**src/rtl/sort_result_streamer.sv**
```systemverilog
// Streams the settled output of the odd-even transposition sorter, smallest first, over valid/ready.
// Optional capture-order check enabled by defining SORT_RESULT_CHECK_EN.
module sort_result_streamer #(
  parameter int N_ELEM        = 5,
  parameter int WIDTH         = 8,
  parameter int SETTLE_CYCLES = 5
) (
  input  logic                       clk,
  input  logic                       reset,
  input  logic                       start,
  input  logic [WIDTH-1:0]           sorted_in [N_ELEM],
  output logic                       busy,
  output logic [WIDTH-1:0]           out_data,
  output logic                       out_valid,
  input  logic                       out_ready,
  output logic                       out_last,
  output logic [$clog2(N_ELEM)-1:0]  out_index,
  output logic [7:0]                 frame_count,
  output logic                       sort_err
);

  localparam int IDX_W = $clog2(N_ELEM);
  localparam int CNT_W = (SETTLE_CYCLES > 1) ? $clog2(SETTLE_CYCLES) : 1;
  localparam logic [IDX_W-1:0] LAST_IDX = IDX_W'(N_ELEM - 1);
  localparam logic [CNT_W-1:0] CNT_LOAD = CNT_W'(SETTLE_CYCLES - 1);

  localparam logic [1:0] ST_IDLE   = 2'd0;
  localparam logic [1:0] ST_SETTLE = 2'd1;
  localparam logic [1:0] ST_STREAM = 2'd2;

  logic [1:0]       state_r;
  logic [CNT_W-1:0] cnt_r;
  logic [IDX_W-1:0] idx_r;
  logic [WIDTH-1:0] buf_r [N_ELEM];
  logic [WIDTH-1:0] out_data_r;
  logic             busy_r;
  logic             out_valid_r;
  logic             out_last_r;
  logic [7:0]       frame_count_r;
  logic [IDX_W-1:0] next_idx_s;
  logic             capture_s;

  assign next_idx_s = idx_r + IDX_W'(1);
  assign capture_s  = (state_r == ST_SETTLE) && (cnt_r == CNT_W'(0));

  // Frame sequencing: settle countdown, capture, and beat-by-beat output registers.
  always_ff @(posedge clk or posedge reset) begin
    if (reset) begin
      state_r       <= ST_IDLE;
      cnt_r         <= CNT_W'(0);
      idx_r         <= IDX_W'(0);
      out_data_r    <= WIDTH'(0);
      busy_r        <= 1'b0;
      out_valid_r   <= 1'b0;
      out_last_r    <= 1'b0;
      frame_count_r <= 8'd0;
      for (int i = 0; i < N_ELEM; i++) buf_r[i] <= WIDTH'(0);
    end else begin
      case (state_r)
        ST_IDLE: begin
          if (start) begin
            state_r <= ST_SETTLE;
            cnt_r   <= CNT_LOAD;
            busy_r  <= 1'b1;
          end
        end
        ST_SETTLE: begin
          if (cnt_r != CNT_W'(0)) begin
            cnt_r <= cnt_r - CNT_W'(1);
          end else begin
            for (int i = 0; i < N_ELEM; i++) buf_r[i] <= sorted_in[i];
            state_r     <= ST_STREAM;
            idx_r       <= IDX_W'(0);
            out_data_r  <= sorted_in[0];
            out_valid_r <= 1'b1;
            out_last_r  <= (LAST_IDX == IDX_W'(0));
          end
        end
        ST_STREAM: begin
          // The next element is preloaded so out_data never depends on out_ready combinationally.
          if (out_ready) begin
            if (idx_r == LAST_IDX) begin
              state_r       <= ST_IDLE;
              busy_r        <= 1'b0;
              out_valid_r   <= 1'b0;
              out_last_r    <= 1'b0;
              frame_count_r <= frame_count_r + 8'd1;
            end else begin
              idx_r      <= next_idx_s;
              out_data_r <= buf_r[next_idx_s];
              out_last_r <= (next_idx_s == LAST_IDX);
            end
          end
        end
        default: begin
          state_r     <= ST_IDLE;
          busy_r      <= 1'b0;
          out_valid_r <= 1'b0;
          out_last_r  <= 1'b0;
        end
      endcase
    end
  end

  assign busy        = busy_r;
  assign out_data    = out_data_r;
  assign out_valid   = out_valid_r;
  assign out_last    = out_last_r;
  assign out_index   = idx_r;
  assign frame_count = frame_count_r;

`ifdef SORT_RESULT_CHECK_EN
  logic sort_err_r;

  function automatic logic order_violation(input logic [WIDTH-1:0] v [N_ELEM]);
    logic bad;
    bad = 1'b0;
    for (int i = 0; i < N_ELEM - 1; i++) begin
      if (v[i] > v[i+1]) bad = 1'b1;
    end
    return bad;
  endfunction

  // Order flag: evaluated on the values being captured, held until the next accepted start.
  always_ff @(posedge clk or posedge reset) begin
    if (reset) begin
      sort_err_r <= 1'b0;
    end else if ((state_r == ST_IDLE) && start) begin
      sort_err_r <= 1'b0;
    end else if (capture_s) begin
      sort_err_r <= order_violation(sorted_in);
    end
  end

  assign sort_err = sort_err_r;
`else
  logic unused_capture_s;
  assign unused_capture_s = capture_s;
  assign sort_err = 1'b0;
`endif

endmodule
```
**config.mk**
```make
export PLATFORM = ihp-sg13g2
export DESIGN_NAME = sort_result_streamer
export DESIGN_NICKNAME = d
export VERILOG_FILES = /design/src/rtl/sort_result_streamer.sv
export SDC_FILE = /design/constraint.sdc
export NUM_CORES = 1
export LEC_CHECK = 0
export BUFFER_PORTS_ARGS = -buffer_cell sg13g2_buf_1
export CAP_MARGIN = 15
export CORE_ASPECT_RATIO = 1.75
export CORE_MARGIN = 22
export CORE_UTILIZATION = 36
export DETAILED_ROUTE_END_ITERATION = 8
export PLACE_DENSITY = 0.64
export RECOVER_POWER = 50
export SLEW_MARGIN = 25
export SYNTH_ARGS = -nofsm -noshare
export SYNTH_HDL_FRONTEND = slang
export SYNTH_SLANG_ARGS = --single-unit
export TNS_END_PERCENT = 1
```
**constraint.sdc**
```tcl
create_clock -name clk -period 1.9 [get_ports clk]
set_input_delay 0.19 -clock clk [delete_from_list [all_inputs] [get_ports clk]]
set_output_delay 0.19 -clock clk [all_outputs]
set_load 0.03 [all_outputs]
```
==> key figures <==
Status
  • Outcome: finished with violations
  • Failing checks: fanout limit

Place
  • RD Place Congestion: 0.520
  • Placed wire-length estimate: 9.19 mm
  • Number of port buffers: 65
  • DP Worst Slack: 0.596 ns

Detailed routing
  • DR vias: 2445
  • WL Metal2: 6.50 mm
  • Metal4 WL: 144 µm
  • Starting DRT DRC Count: 107
  • DRC violations left: 0
  • Total Wirelength: 11.4 mm
  • Routed WL per cell: 27.5 µm
  • Final ANT Viol Nets: 0
  • Drt via density: 5.91
  • Pre-antenna DRT Iters: 4
  • Metal3 routed WL: 4.73 mm

STA
  • Clock skew: 0.00575 ns
  • Slew @ Worst Pin: 0.237 ns
  • Worst setup margin: 0.597 ns
  • Max-fanout violation count: 1
  • # setup viols final: 0
  • Minimum clock period: 1.30 ns
  • Slew Limit Fails: 0
  • RSZ-0062 raised after global routing: no
  • Slew margin rel.: 90.5%
  • Max Freq: 0.768 GHz
  • Final Cycle Share: 68.6%
  • Hold_ws: 0.0536 ns
  • Setup TNS: 0 ns
  • Fin. Hold Viols: 0

GRT
  • Largest net degree at the start of global routing: 17
  • Gr ovfl total: 0
  • Antenna violations before repair: 0
  • GRT Util Overall: 5.55%
  • Number of global-route vias before repair: 2596
  • First-pass GRT wire length: 17.9 mm

Floorplanning
  • Die area: 0.0301 mm²
  • Die Ht: 213 µm
  • Initial Util: 36.8%
  • CORE AREA: 0.0160 mm²
  • Placement row count: 44
  • Die W: 141 µm
  • # Taps: 0
  • Io pins: 67

Setup path
  • Critical path arrival: 1.48 ns
  • CP dominant cell by count: buf_1
  • Crit path kind: reg -> reg
  • Critical Path Sink Type: register
  • RR Startpoint: cnt_r[0]$_DFFE_PP0P_
  • Crit-path cells: nor3_2, and2_1, buf_1, buf_1, mux2_1
  • Worst Setup SP: cnt_r[0]$_DFFE_PP0P_
  • Critical-path top delay cell: buf_1
  • CP peak stage delay: 0.23 ns
  • WP data required: 2.07 ns
  • CP Max Fanout: 8
  • R2r setup slk: 0.60 ns
  • Critical Path Start Type: register

Power and ir drop
  • Design Power: 6200 µW
  • Lkg Pwr: 0.595 µW
  • Worst vdd ir: 12300 µV
  • Power per cell area: 859 mW/mm²

Clock network
  • Root Driver: buf_8
  • Clock sink total: 67
  • Total CTS buffers: 17
  • Reg clk slew, reported paths: 0.03 ns
  • TritonCTS clock tree: built
  • Worst-skew pair later-pin latency: 0.29 ns
  • Htree depth: 4
  • CTS Hold Bufs: 0
  • Number of setup buffers added after CTS: 0
  • CTS max path bufs: 2
  • Post-cts resize count: 0

Logic synthesis
  • Unique masters post-synth: 35
  • Post-Syn Nets: 346
  • Seq/Total Area, Yosys: 55.5%
  • Ys Warns: 1
  • Syn Std Cell Area: 0.00591 mm²
  • Yosys reg bits: 67
  • Synthesized area per cell: 19.6 µm²
  • Gate Count Post-Synth: 302

Cells and area
  • Number of inserted diodes: 0
  • Reg area: 0.00328 mm²
  • Share of cells above drive strength 1: 5.80%
  • Area Overhead vs Synth: 22.1%
  • Area occupied by multi-input gates: 0.00229 mm²
  • Filler cells: 969
  • Nets: 447

Min path
  • Hold wc startpoint: sorted_in[18]
  • HP Class: in -> reg

Job
  • Max Cap Viol: 0
## sequential cells by signal, summed over array words and instances, names as in the netlist
register	cells
buf_r	40
busy	1
cnt_r	3
frame_count	8
out_data	8
out_index	3
out_last	1
out_valid	1
state_r	2
## power by group
group          switching [µW]  internal (µW)
logic                     763            685
clock network             502           1280
registers                 227           2750
## critical path, delay by kind of cell, from the launching register on
kind	cells	cell delay (ns)
buf+inv	2	0.41
flops	1	0.22
mux	1	0.21
simple gates	2	0.35
## final timing paths
kind,cells past startpoint,to
worst min-delay path,3,buf_r[18]$_DFFE_PP0P_
worst max register to register,5,buf_r[6]$_DFFE_PP0P_
min in group asynchronous,2,buf_r[5]$_DFFE_PP0P_
worst min register to register,1,frame_count[7]$_DFFE_PP0P_
max in group asynchronous,4,buf_r[3]$_DFFE_PP0P_
worst max-delay path,5,buf_r[6]$_DFFE_PP0P_
## placed cells by master, fill, tap and decap left out, drive strengths merged, types with 5 or more instances in the layout
| master | instances |
|---|---|
| o21ai | 47 |
| dfrbpq | 67 |
| inv | 27 |
| nand3 | 16 |
| xnor2 | 5 |
| buf | 119 |
| nand2b | 12 |
| a21oi | 7 |
| a221oi | 7 |
| nand2 | 32 |
| nor2 | 7 |
| mux2 | 37 |
## logic make-up after synthesis
logic type	Yosys count	share of synthesized area, %
other cells	1	0.123
simple gates	85	12.6
xor+xnor	8	1.97
buf+inv	34	5.62
flops	67	55.5
mux	39	12.7
compound gates	68	11.5
## per-stage QoR
stage / util [%] / instance area [µm²] / std cells
after detailed placement: 39.9 / 6400 / 384
after global placement: 39.9 / 6400 / 384
after CTS: 45.0 / 7220 / 414
after floorplan: - / 5910 / 302
after global routing: 45.0 / 7220 / 414
final: 45.0 / 7220 / 414
## area by class of cell
type / instances / share of cell area [%]
clock buffer: 17 / 10.4
clock inverter: 13 / 0.981
inverter: 14 / 1.06
multi-input combinational: 200 / 31.7
sequential: 67 / 45.5
tie: 1 / 0.101
timing repair buffer: 102 / 10.3
## per-layer routing
metal,global-route usage [%],vias up,part of all wire [%]
Metal1,-,1329,-
Metal4,0.218,0,1.3
Metal5,0,-,0
Metal2,14.9,1085,57
Metal3,8.00,31,42
## synth_stat cells
cell type | count | share of area [%]
mux4_1 | 2 | 1.3
nand3b_1 | 1 | 0.21
nand2_1 | 32 | 3.9
o21ai_1 | 47 | 7.2
nor3_2 | 1 | 0.28
nor4_1 | 1 | 0.18
buf_4 | 3 | 0.74
dfrbpq_1 | 67 | 56
xnor2_1 | 5 | 1.2
nor2b_1 | 3 | 0.46
mux2_1 | 36 | 11
nor2_1 | 6 | 0.74
nor3_1 | 3 | 0.46
and3_1 | 1 | 0.21
a21o_1 | 3 | 0.64
buf_8 | 5 | 2.0
a221oi_1 | 7 | 1.7
xor2_1 | 3 | 0.74
nor2b_2 | 1 | 0.21
nand2b_1 | 12 | 1.8
nor4_2 | 1 | 0.37
inv_1 | 14 | 1.3
a21oi_1 | 6 | 0.92
or3_1 | 1 | 0.21
nand4_1 | 2 | 0.37
mux2_2 | 1 | 0.34
buf_1 | 8 | 0.98
and2_1 | 1 | 0.15
tielo | 1 | 0.12
nand3_1 | 16 | 2.5
a21oi_2 | 1 | 0.25
a22oi_1 | 4 | 0.73
nor2_2 | 1 | 0.18
buf_2 | 4 | 0.61
or2_1 | 2 | 0.31
Note: power is estimated with default switching activity, not from simulation.
